**src/rtl/cpa_pipe.sv**
```systemverilog
// Pipelined carry-propagate adder/subtractor.
// Each stage adds one SEG-bit slice and passes a single registered carry forward.
// Operands travel with the operation, so slice k is consumed k cycles after
// acceptance. Finished sum slices travel along until all slices reach the output
// together. The valid/ready handshake stalls every stage at once.
module cpa_pipe #(
  parameter int unsigned BITS   = 32,
  parameter int unsigned STAGES = 4
) (
  input  logic            clk,
  input  logic            rst,
  input  logic            in_valid,
  output logic            in_ready,
  input  logic [BITS-1:0] a,
  input  logic [BITS-1:0] b,
  input  logic            ci,
  input  logic            sub,
  output logic            out_valid,
  input  logic            out_ready,
  output logic [BITS-1:0] sum,
  output logic            co,
  output logic            ovf
);

  localparam int unsigned SEG  = BITS / STAGES;
  localparam int unsigned LAST = STAGES - 1;

  // Per-stage state: operands, partial sum, carry into the next slice, valid.
  logic [BITS-1:0]   op_a [STAGES];
  logic [BITS-1:0]   op_b [STAGES];
  logic [BITS-1:0]   part [STAGES];
  logic [STAGES-1:0] cy;
  logic [STAGES-1:0] vld;

  logic [BITS-1:0]   nx_a [STAGES];
  logic [BITS-1:0]   nx_b [STAGES];
  logic [BITS-1:0]   nx_s [STAGES];
  logic [STAGES-1:0] nx_c;
  logic [STAGES-1:0] nx_v;

  logic [BITS-1:0]   src_a;
  logic [BITS-1:0]   src_b;
  logic [BITS-1:0]   src_s;
  logic              src_c;
  logic              src_v;
  logic [SEG:0]      seg;
  logic              advance;

  assign advance  = ~vld[LAST] | out_ready;
  assign in_ready = advance;

  assign out_valid = vld[LAST];
  assign sum       = part[LAST];
  assign co        = cy[LAST];
  assign ovf       = (op_a[LAST][BITS-1] == op_b[LAST][BITS-1]) &
                     (part[LAST][BITS-1] != op_a[LAST][BITS-1]);

  // Next-state of every stage: add slice k using the carry registered by stage k-1.
  always_comb begin
    src_a = '0;
    src_b = '0;
    src_s = '0;
    src_c = 1'b0;
    src_v = 1'b0;
    seg   = '0;
    for (int unsigned k = 0; k < STAGES; k++) begin
      if (k == 0) begin
        // Idle input cycles load zeros so the operand pins never leak into state.
        src_a = in_valid ? a : '0;
        src_b = in_valid ? (sub ? ~b : b) : '0;
        src_s = '0;
        src_c = in_valid & (sub | ci);
        src_v = in_valid;
      end else begin
        src_a = op_a[k-1];
        src_b = op_b[k-1];
        src_s = part[k-1];
        src_c = cy[k-1];
        src_v = vld[k-1];
      end
      seg = {1'b0, src_a[k*SEG +: SEG]} + {1'b0, src_b[k*SEG +: SEG]} +
            {{SEG{1'b0}}, src_c};
      nx_a[k] = src_a;
      nx_b[k] = src_b;
      nx_s[k] = src_s;
      nx_s[k][k*SEG +: SEG] = seg[SEG-1:0];
      nx_c[k] = seg[SEG];
      nx_v[k] = src_v;
    end
  end

  // Pipeline registers: cleared by reset, frozen as a whole while the output stalls.
  always_ff @(posedge clk) begin
    if (rst) begin
      for (int unsigned k = 0; k < STAGES; k++) begin
        op_a[k] <= '0;
        op_b[k] <= '0;
        part[k] <= '0;
      end
      cy  <= '0;
      vld <= '0;
    end else if (advance) begin
      for (int unsigned k = 0; k < STAGES; k++) begin
        op_a[k] <= nx_a[k];
        op_b[k] <= nx_b[k];
        part[k] <= nx_s[k];
      end
      cy  <= nx_c;
      vld <= nx_v;
    end
  end

endmodule

```
**config.mk**
```make
export PLATFORM = asap7
export DESIGN_NAME = cpa_pipe
export DESIGN_NICKNAME = d
export VERILOG_FILES = /design/src/rtl/cpa_pipe.sv
export SDC_FILE = /design/constraint.sdc
export NUM_CORES = 1
export LEC_CHECK = 0
export ABC_AREA = 1
export BUFFER_PORTS_ARGS = -buffer_cell BUFx2_ASAP7_75t_R
export CELL_PAD_IN_SITES_DETAIL_PLACEMENT = 1
export CELL_PAD_IN_SITES_GLOBAL_PLACEMENT = 2
export CORE_ASPECT_RATIO = 0.75
export CORE_MARGIN = 0.75
export CORE_UTILIZATION = 43
export CORNER = BC
export DETAILED_ROUTE_END_ITERATION = 16
export GPL_TIMING_DRIVEN = 0
export PLACE_DENSITY_LB_ADDON = 0.1
export SLEW_MARGIN = 20
export SYNTH_ARGS = -nofsm -noshare
export SYNTH_HDL_FRONTEND = slang
export SYNTH_SLANG_ARGS = --single-unit
```
**constraint.sdc**
```tcl
# times in ps, capacitances in fF
create_clock -name clk -period 590 [get_ports clk]
set_input_delay 0 -clock clk [delete_from_list [all_inputs] [get_ports clk]]
set_output_delay 0 -clock clk [all_outputs]
set_load 0.5 [all_outputs]
```
==> impl_metrics.csv, run 1 <==
group,metric,value,unit
synthesis,yosys.cell_count.top_type,"INVx1",
die,pin_count,106,
power_and_ir_drop,pwr_density_cell,7070,nW/um^2
grt,grt-ovfl-total,0,
setup_path,cp_max_fo,2,
timing,layout_min_cycle_time,237.5,ps
timing,setup_viol,0,
synthesis,ys.flop_type,"DFFHQNx1",
cells_and_area,area_growth,27.53,%
grt,grt_max_degree,17,
die,row_count,53,
drt,routed-wl-m3,1.406,mm
grt,grt_usage,10.58,%
power_and_ir_drop,p_total,0.001089,W
die,start_util,43.65,%
drt,routed_via_density,6.722,
timing,fin_skew,5.198,ps
synthesis,synth.avg_cell_area,0.1411,um^2
setup_path,cp.arrival,291,ps
cells_and_area,final_nets,1293,
timing,fin_tns_setup,0,ps
grt,grt_pass1_wl,4.471,mm
synthesis,async_flop_share,0,%
timing,grt_setup_unrepaired,"false",
clock_network,cts_buffer_depth,2,
worst_hold_path,min_path_cells,6,
synthesis,syn_inst,856,
clock_network,h-tree-depth,4,
drt,dr_wl_m4,172,um
synthesis,synth_comb_area_leader,"compound AO/OA/AOI/OAI gates",
timing,slew_headroom,73.63,%
synthesis,mappedNetlistNets,935,
cells_and_area,fin_util,55.67,%
die,die_y,16.01,um
place,hpwl,2.033,mm
setup_path,crit_slowest_cell,"DFFHQNx1",
timing,timing.fmax,4210,MHz
synthesis,synth_area,120.8,um^2
setup_path,critPathRequiredTime,644,ps
clock_network,path_clk_slew,15,ps
synthesis,synth-seq-cells,186,
setup_path,crit_chain,"INVx1 > FAx1 > INVx1 > FAx1 > INVx1 > FAx1 > OR3x1 > NAND2x1 > AO21x1 > NAND2x1 > AND2x2 > OAI21x1",
drt,drt.antenna.violating_nets,0,
power_and_ir_drop,leakagePower,93.07,nW
clock_network,cts-root-buf,"BUFx4",
timing,tightest_slew,84.39,ps
timing,timing.hold.ws,3.242,ps
setup_path,r2r_setup_slack,352,ps
power_and_ir_drop,ir_worst_vdd,0.002902,V
run_status,status,"finished clean",
setup_path,criticalPathCategory,"reg2reg",
synthesis,yosysSeqAreaShare,44.91,%
setup_path,critical_path_buf_inv_count,3,
drt,routed.top_layer,"M5",
drt,drt-initial-drc-count,129,
timing,finalCritPeriodShare,40.26,%
setup_path,startpoint_type,"flop",
cells_and_area,drive_above_1_share,42.87,%
clock_network,cts_sinks,186,
drt,route.detailed.drc,0,
setup_path,critPathTopFamily,"simple AND/OR/NAND/NOR gates",
synthesis,synth_common_cells,"INVx1, DFFHQNx1, AO22x1",
clock_network,cts_tree,"built",
die,die_x,20.85,um
clock_network,clkLatencyLatePin,65,ps
clock_network,cts_setup_buffers,0,
synthesis,ys_warn_count,1,
synthesis,synth_xor_xnor_area_share,9.755,%
clock_network,numCtsBuffers,17,
drt,detail_route.wl_per_cell,2.179,um
worst_hold_path,hold_path_class,"in2reg",
synthesis,yosys.area.top_type,"DFFHQNx1",
drt,firstDrtPassIters,4,
synthesis,synth_fa_ha_area_share,1.847,%
die,dieArea,333.9,um^2
drt,wl_m2,1.260,mm
synthesis,synth_compound_area_share,26.49,%
die,core_area,276.6,um^2
drt,vias,8961,
setup_path,r2r_cells,12,
setup_path,r2r_end,"part[0][127]",
synthesis,synth_top_area_share,44.91,%
setup_path,end_kind,"flop",
timing,hold_viol,0,
grt,grt_pass1_vias,8931,
setup_path,r2r_start,"op_a[0][88]",
timing,timing.final.max_slew_violations,0,
synthesis,ys_top_cells_by_area,"DFFHQNx1, AO22x1, INVx1, XOR2x2, AO32x1",
worst_hold_path,hold_path_end,"op_b[0][16]",
place,preCtsSetupSlack,351.0,ps
drt,wirelength,2.905,mm
place,gp_congestion,0.5476,
worst_hold_path,min_from,"b[16]",
synthesis,synthSimpleGateAreaFrac,6.326,%
job,drv_cap,0,
setup_path,slowest_delay,35,ps
synthesis,synth_cell_type_count,33,
cells_and_area,antenna_cells,0,
place,port_buffers,105,
timing,layout_setup_ws,352.5,ps
-- registers in the layout (all words and copies together), names as in the netlist --
signal  flops
cy          4
part       80
vld         4
op_b       49
op_a       49
-- how the worst max path moves through the flow --
stage / from / to / slack [ps] / cells after the start
2_1_floorplan: op_a[0][88] / part[0][127] / 366 / 12
5_1_grt: op_a[0][88] / part[0][127] / 341 / 12
6_report: op_a[0][88] / part[0][127] / 352 / 12
3_5_place_dp: op_a[0][88] / part[0][127] / 351 / 12
4_1_cts: op_a[0][88] / part[0][127] / 352 / 12
3_3_place_gp: op_a[0][88] / part[0][127] / 354 / 12
-- tightest hold or removal path: cells and delay by family --
| family | cells | cell delay [ps] |
|---|---|---|
| compound gates | 1 | 18 |
| xor+xnor | 1 | 17 |
| buf+inv | 4 | 45 |
-- cell families (layout without fill, tap and decap cells) --
family,count (synthesis),in the layout
AND/OR/NAND/NOR,78,78
adder cells (fa/ha/maj),12,12
AO/OA/AOI/OAI,256,256
buffers and inverters,251,622
XOR/XNOR,73,73
flip-flops,186,186
-- through the flow --
| stage | cell area, um^2 | cells |
|---|---|---|
| after floorplan | 120.8 | 856 |
| after global placement | 131.5 | 1067 |
| after detailed placement | 131.5 | 1067 |
| after CTS | 153.1 | 1321 |
| after global routing | 154.0 | 1333 |
| final | 154.0 | 1333 |
-- layout by cell type (no fill, tap or decap), types with 3 or more instances in the layout --
cell      Yosys  layout
XOR2x1        4       4
BUFx10        0      16
INVx6         0       4
AO22x1       96      96
OAI22x1      39      39
XOR2x2       53      53
BUFx2        44     384
FAx1          9       9
AOI21x1      16      16
OA21x2       10      10
NAND2x2       4       4
XNOR2x2      15      15
INVx1       200     200
INVx3         0       4
NOR2x2        4       4
OR3x1         3       3
AND2x2       11      11
OAI21x1      34      34
DFFHQNx1    186     186
AO21x1       10      10
NAND2x1      35      35
NOR2x1       13      13
BUFx12        0       3
MAJx2         3       3
NAND3x1       3       3
AO32x1       49      49
-- report_power, final --
group	total, W	internal, W	switching (W)
clock network	0.000403	0.000213	0.000190
registers	0.000512	0.000502	0.0000105
logic	0.000174	0.0000938	0.0000801
-- routing by layer --
metal / GRT usage (%) / vias up
M2: 25.84 / 4977
M3: 20.99 / 382
M4: 2.397 / 82
M1: - / 3520
M6: 0 / 0
M5: 2.217 / 0
M7: 0 / -
-- cell type report --
| cell class | instances | area [um^2] |
|---|---|---|
| Buffer | 49 | 4.024 |
| Clock buffer | 22 | 4.257 |
| Clock inverter | 10 | 1.181 |
| Fill cell | 1923 | 122.6 |
| Inverter | 202 | 8.865 |
| Multi-Input combinational cell | 419 | 53.64 |
| Sequential cell | 186 | 54.24 |
| Tap cell | 106 | 3.091 |
| Timing Repair Buffer | 339 | 24.71 |
-- what timing repair did --
action / in CTS / in global routing
endpoints found under the hold margin: 58 / 6
hold buffers: 222 / 12
gates resized for setup: 0 / 0
(Power assumes the default switching activity.)
==> run 2: changes to the inputs <==
--- a/config.mk
+++ b/config.mk
@@ -11,7 +11,7 @@
 export CELL_PAD_IN_SITES_GLOBAL_PLACEMENT = 2
 export CORE_ASPECT_RATIO = 0.75
 export CORE_MARGIN = 0.75
-export CORE_UTILIZATION = 43
+export CORE_UTILIZATION = 36
 export CORNER = BC
 export DETAILED_ROUTE_END_ITERATION = 16
 export GPL_TIMING_DRIVEN = 0
==> constraint.sdc (replaced) <==
# times in ps, capacitances in fF
create_clock -name clk -period 215 [get_ports clk]
set_input_delay 0 -clock clk [delete_from_list [all_inputs] [get_ports clk]]
set_output_delay 0 -clock clk [all_outputs]
set_load 0.5 [all_outputs]
==> impl_metrics.csv, run 2 (synthesis gave the netlist of run 1 again) <==
group,metric,value,unit
die,start_util,36.52,%
timing,finalCritPeriodShare,108.5,%
run_status,violations,"setup timing",
clock_network,h-tree-depth,4,
drt,vias,8767,
place,gp_congestion,0.5369,
power_and_ir_drop,leakagePower,93.91,nW
grt,grt_pass1_wl,4.427,mm
cells_and_area,final_common_cell,"BUFx2",
die,pin_count,106,
die,core_area,330.6,um^2
worst_hold_path,hold_path_class,"in2reg",
grt,grt_usage,9.146,%
clock_network,cts_tree,"built",
die,row_count,58,
grt,grt_pass1_vias,8561,
timing,grt_setup_unrepaired,"true",
clock_network,numCtsBuffers,17,
timing,layout_setup_ws,-18.25,ps
place,port_buffers,105,
drt,wirelength,2.909,mm
power_and_ir_drop,pwr_density_cell,19190,nW/um^2
setup_path,cp_max_fo,2,
cells_and_area,final_nets,1299,
cells_and_area,area_growth,27.96,%
cells_and_area,top_regs,"part (80), op_a (49), op_b (49)",
timing,hold_viol,0,
setup_path,end_kind,"flop",
setup_path,criticalPathCategory,"reg2reg",
clock_network,cts_sinks,186,
clock_network,cts_buffer_depth,2,
job,drv_cap,0,
cells_and_area,layout_common_cells,"BUFx2, INVx1, DFFHQNx1",
clock_network,path_clk_slew,17,ps
drt,detail_route.wl_per_cell,2.158,um
timing,setup_viol,6,
grt,grt-ovfl-total,0,
drt,routed_via_density,6.504,
setup_path,startpoint_type,"flop",
cells_and_area,largest_reg_flops,80,
cells_and_area,antenna_cells,0,
drt,route.detailed.drc,0,
timing,fin_skew,5.400,ps
clock_network,cts-root-buf,"BUFx4",
clock_network,clkLatencyLatePin,65,ps
cells_and_area,largest-register,"part",
timing,tightest_slew,74.45,ps
power_and_ir_drop,ir_worst_vdd,0.006417,V
die,die_x,22.65,um
die,dieArea,393.2,um^2
drt,drt.antenna.violating_nets,0,
place,hpwl,2.057,mm
power_and_ir_drop,p_total,0.002965,W
setup_path,critPathRequiredTime,269,ps
run_status,status,"complete, but fails checks",
timing,slew_headroom,76.74,%
drt,firstDrtPassIters,3,
grt,grt_max_degree,17,
timing,timing.fmax,4287,MHz
die,die_y,17.36,um
timing,layout_min_cycle_time,233.3,ps
setup_path,cp.arrival,287,ps
timing,timing.final.max_slew_violations,0,
place,dp.cells,1077,
cells_and_area,drive_above_1_share,43.59,%
cells_and_area,layoutNonFillerInstCount,1348,
drt,drt-initial-drc-count,143,
run 2: changes by cell type in the layout (fill, tap and decap cells not counted), sizes merged:
cell	change
BUF	+7
CKINVDC	-1
INV	-1
run 2: final timing paths:
kind | from | end | slack [ps] | cells past startpoint
min reg2reg | op_a[0][21] | op_a[0][53] | 32 | 1
min | rst | part[0][114] | 2 | 5
max reg2reg | op_a[0][88] | part[0][127] | -18 | 12
max | op_a[0][88] | part[0][127] | -18 | 12
run 2: critical path: stages (launching register included):
cell and delay [ps]:
DFFHQNx1 38, INVx2 11, FAx1 15, INVx1 13, FAx1 20, INVx1 18, FAx1 20, OR3x1 25
NAND2x1 11, AO21x1 15, NAND2x1 9, AND2x2 17, OAI21x1 8
run 2: cell type report:
class / count / area (um^2)
buffer: 49 / 4.039
clock buffer: 23 / 4.330
clock inverter: 8 / 0.7144
fill: 2194 / 176.1
inverter: 202 / 8.952
multi-input combinational: 419 / 53.64
sequential: 186 / 54.24
tap: 116 / 3.383
timing repair buffer: 345 / 25.24
run 2: through the flow:
stage / setup slack, ps / area (um^2) / hold WS (ps) / util (%) / setup TNS [ps]
5_1_grt: -29.69 / 154.5 / 0.1991 / 46.74 / -159.5
6_report: -18.25 / 154.5 / 1.822 / 46.74 / -44.77
3_5_place_dp: -24.91 / 131.8 / 17.39 / 39.87 / -119.1
2_1_floorplan: -8.412 / 120.8 / 5.197 / - / -19.76
3_3_place_gp: -24.53 / 131.8 / 17.31 / 39.87 / -117.5
4_1_cts: -16.33 / 153.7 / -16.29 / 46.48 / -48.13
run 2: where the power goes:
part	internal, W	switching, W
clock	0.000579	0.000504
sequential	0.00138	0.0000282
combinational	0.000259	0.000218
run 2: routing by layer:
metal	wire length [um]	global-route usage (%)
M6	0	0
M2	1419	23.69
M3	1308	16.95
M4	121	2.123
M7	0	0
M5	59	2.088
run 2: repair_timing:
item	in CTS	in global routing
hold buffers	224	10
pin swaps	12	10
hold endpoints to repair	58	5
endpoints found under the setup margin	9	31
setup buffers	5	3
resized for setup	3	2
==> run 3: changes to the inputs <==
--- a/config.mk
+++ b/config.mk
@@ -16,6 +16,7 @@
 export DETAILED_ROUTE_END_ITERATION = 16
 export GPL_TIMING_DRIVEN = 0
 export PLACE_DENSITY_LB_ADDON = 0.1
+export SKIP_CTS_REPAIR_TIMING = 1
 export SLEW_MARGIN = 20
 export SYNTH_ARGS = -nofsm -noshare
 export SYNTH_HDL_FRONTEND = slang
==> impl_metrics.csv, run 3 (synthesis gave the netlist of run 1 again) <==
group,metric,value,unit
setup_path,cp_max_fo,2,
clock_network,numCtsBuffers,17,
timing,tightest_slew,74.77,ps
cells_and_area,antenna_cells,0,
die,die_x,22.65,um
grt,m3_usage,14.41,%
place,dpl_cell_area,131.8,um^2
cells_and_area,final_common_cell,"BUFx2",
drt,route.detailed.drc,0,
clock_network,cts-root-buf,"BUFx4",
setup_path,critPathRequiredTime,269,ps
die,dieArea,393.2,um^2
run_status,violations,"hold timing, setup timing",
timing,hold_viol,5,
grt,grt_pass1_wl,4.027,mm
clock_network,path_clk_slew,15,ps
grt,use_m2,22.85,%
clock_network,cts_tree,"built",
grt,grt_pass1_vias,7424,
drt,drt.antenna.violating_nets,0,
worst_hold_path,hold_path_class,"in2reg",
worst_hold_path,min_path_cells,5,
timing,finalCritPeriodShare,107.6,%
timing,layout_min_cycle_time,231.3,ps
clock_network,h-tree-depth,4,
drt,detail_route.wl_per_cell,2.158,um
timing,timing.final.max_slew_violations,0,
die,row_count,58,
setup_path,end_kind,"flop",
setup_path,r2r_cells,12,
run_status,status,"complete, but fails checks",
drt,drt-initial-drc-count,137,
power_and_ir_drop,pwr_density_cell,19270,nW/um^2
die,die_y,17.36,um
cells_and_area,fin_util,46.45,%
cells_and_area,layout_common_cells,"BUFx2, INVx1, DFFHQNx1",
grt,grt-ovfl-total,0,
clock_network,cts_sinks,186,
cells_and_area,top_regs,"part (80), op_a (49), op_b (49)",
clock_network,clkLatencyLatePin,65,ps
place,gp_congestion,0.5369,
setup_path,startpoint_type,"flop",
clock_network,cts_buffer_depth,2,
timing,timing.fmax,4323,MHz
worst_hold_path,min_from,"a[14]",
cells_and_area,drive_above_1_share,42.87,%
power_and_ir_drop,leakagePower,93.18,nW
job,drv_cap,0,
die,start_util,36.52,%
timing,layout_setup_ws,-16.31,ps
timing,timing.hold.ws,-13.48,ps
setup_path,r2r_start,"op_a[0][88]",
cells_and_area,final_area,153.6,um^2
place,hpwl,2.057,mm
power_and_ir_drop,ir_worst_vdd,0.006407,V
setup_path,cp.arrival,285,ps
timing,fin_skew,5.570,ps
die,core_area,330.6,um^2
timing,slew_headroom,76.64,%
drt,firstDrtPassIters,3,
cells_and_area,largest-register,"part",
timing,grt_setup_unrepaired,"true",
cells_and_area,final_nets,1287,
power_and_ir_drop,p_total,0.002960,W
grt,grt_usage,8.435,%
drt,vias,8691,
die,pin_count,106,
drt,wirelength,2.883,mm
timing,setup_viol,9,
place,port_buffers,105,
grt,m4_usage,2.083,%
drt,routed_via_density,6.505,
grt,busiest_layer,"M2",
setup_path,r2r_setup_slack,-16,ps
cells_and_area,area_growth,27.19,%
setup_path,criticalPathCategory,"reg2reg",
grt,grt_max_degree,17,
setup_path,r2r_end,"part[0][127]",
worst_hold_path,hold_path_end,"op_a[0][14]",
cells_and_area,largest_reg_flops,80,
[run 3: cell count changes in the layout (fill, tap and decap cells not counted)]
cell and change:
INVx1 +2, BUFx3 -2, INVx2 -2, BUFx2 -10
[run 3: critical path, stage by stage, from the launching register on]
cell and delay (ps):
DFFHQNx1 38, INVx2 11, FAx1 15, INVx1 12
FAx1 20, INVx1 17, FAx1 20, OR3x1 25
NAND2x1 11, AO21x1 15, NAND2x1 9, AND2x2 17
OAI21x1 8
[run 3: routing by layer]
metal	up-vias	routed length, um
M1	3508	-
M2	4831	1409
M3	257	1287
M4	95	122
M5	0	64
M6	0	0
M7	-	0
[run 3: area by class of cell]
class | count | area (um^2)
buffer | 49 | 4.024
clock buffer | 23 | 4.330
clock inverter | 8 | 0.7144
fill | 2193 | 177.0
inverter | 202 | 8.923
multi-input combinational | 419 | 53.64
sequential | 186 | 54.24
tap | 116 | 3.383
timing repair buffer | 333 | 24.35
[run 3: worst max path at each step]
| stage | from | cells after the start | slack (ps) | endpoint |
|---|---|---|---|---|
| floorplan | op_a[0][88] | 12 | -8 | part[0][127] |
| global placement | op_a[0][88] | 12 | -25 | part[0][127] |
| detailed placement | op_a[0][88] | 12 | -25 | part[0][127] |
| CTS | op_a[0][88] | 12 | -23 | part[0][127] |
| global route | op_a[0][88] | 12 | -30 | part[0][127] |
| finish | op_a[0][88] | 12 | -16 | part[0][127] |
[run 3: metrics by stage]
step	hold slack (ps)	instances	setup TNS, ps	setup WS [ps]
2_1_floorplan	5.197	856	-19.76	-8.412
3_3_place_gp	17.31	1077	-117.5	-24.53
3_5_place_dp	17.39	1077	-119.1	-24.91
4_1_cts	-52.63	1108	-104.6	-23.41
5_1_grt	-16.15	1336	-187.3	-29.86
6_report	-13.48	1336	-54.23	-16.31
[run 3: power breakdown]
part	switching, W	internal (W)	leakage, nW	total [W]
clock	0.000506	0.000579	4.60	0.00109
combinational	0.000216	0.000254	58.1	0.000470
sequential	0.0000281	0.00138	30.4	0.00141
total	0.000750	0.00221	93.2	0.00296
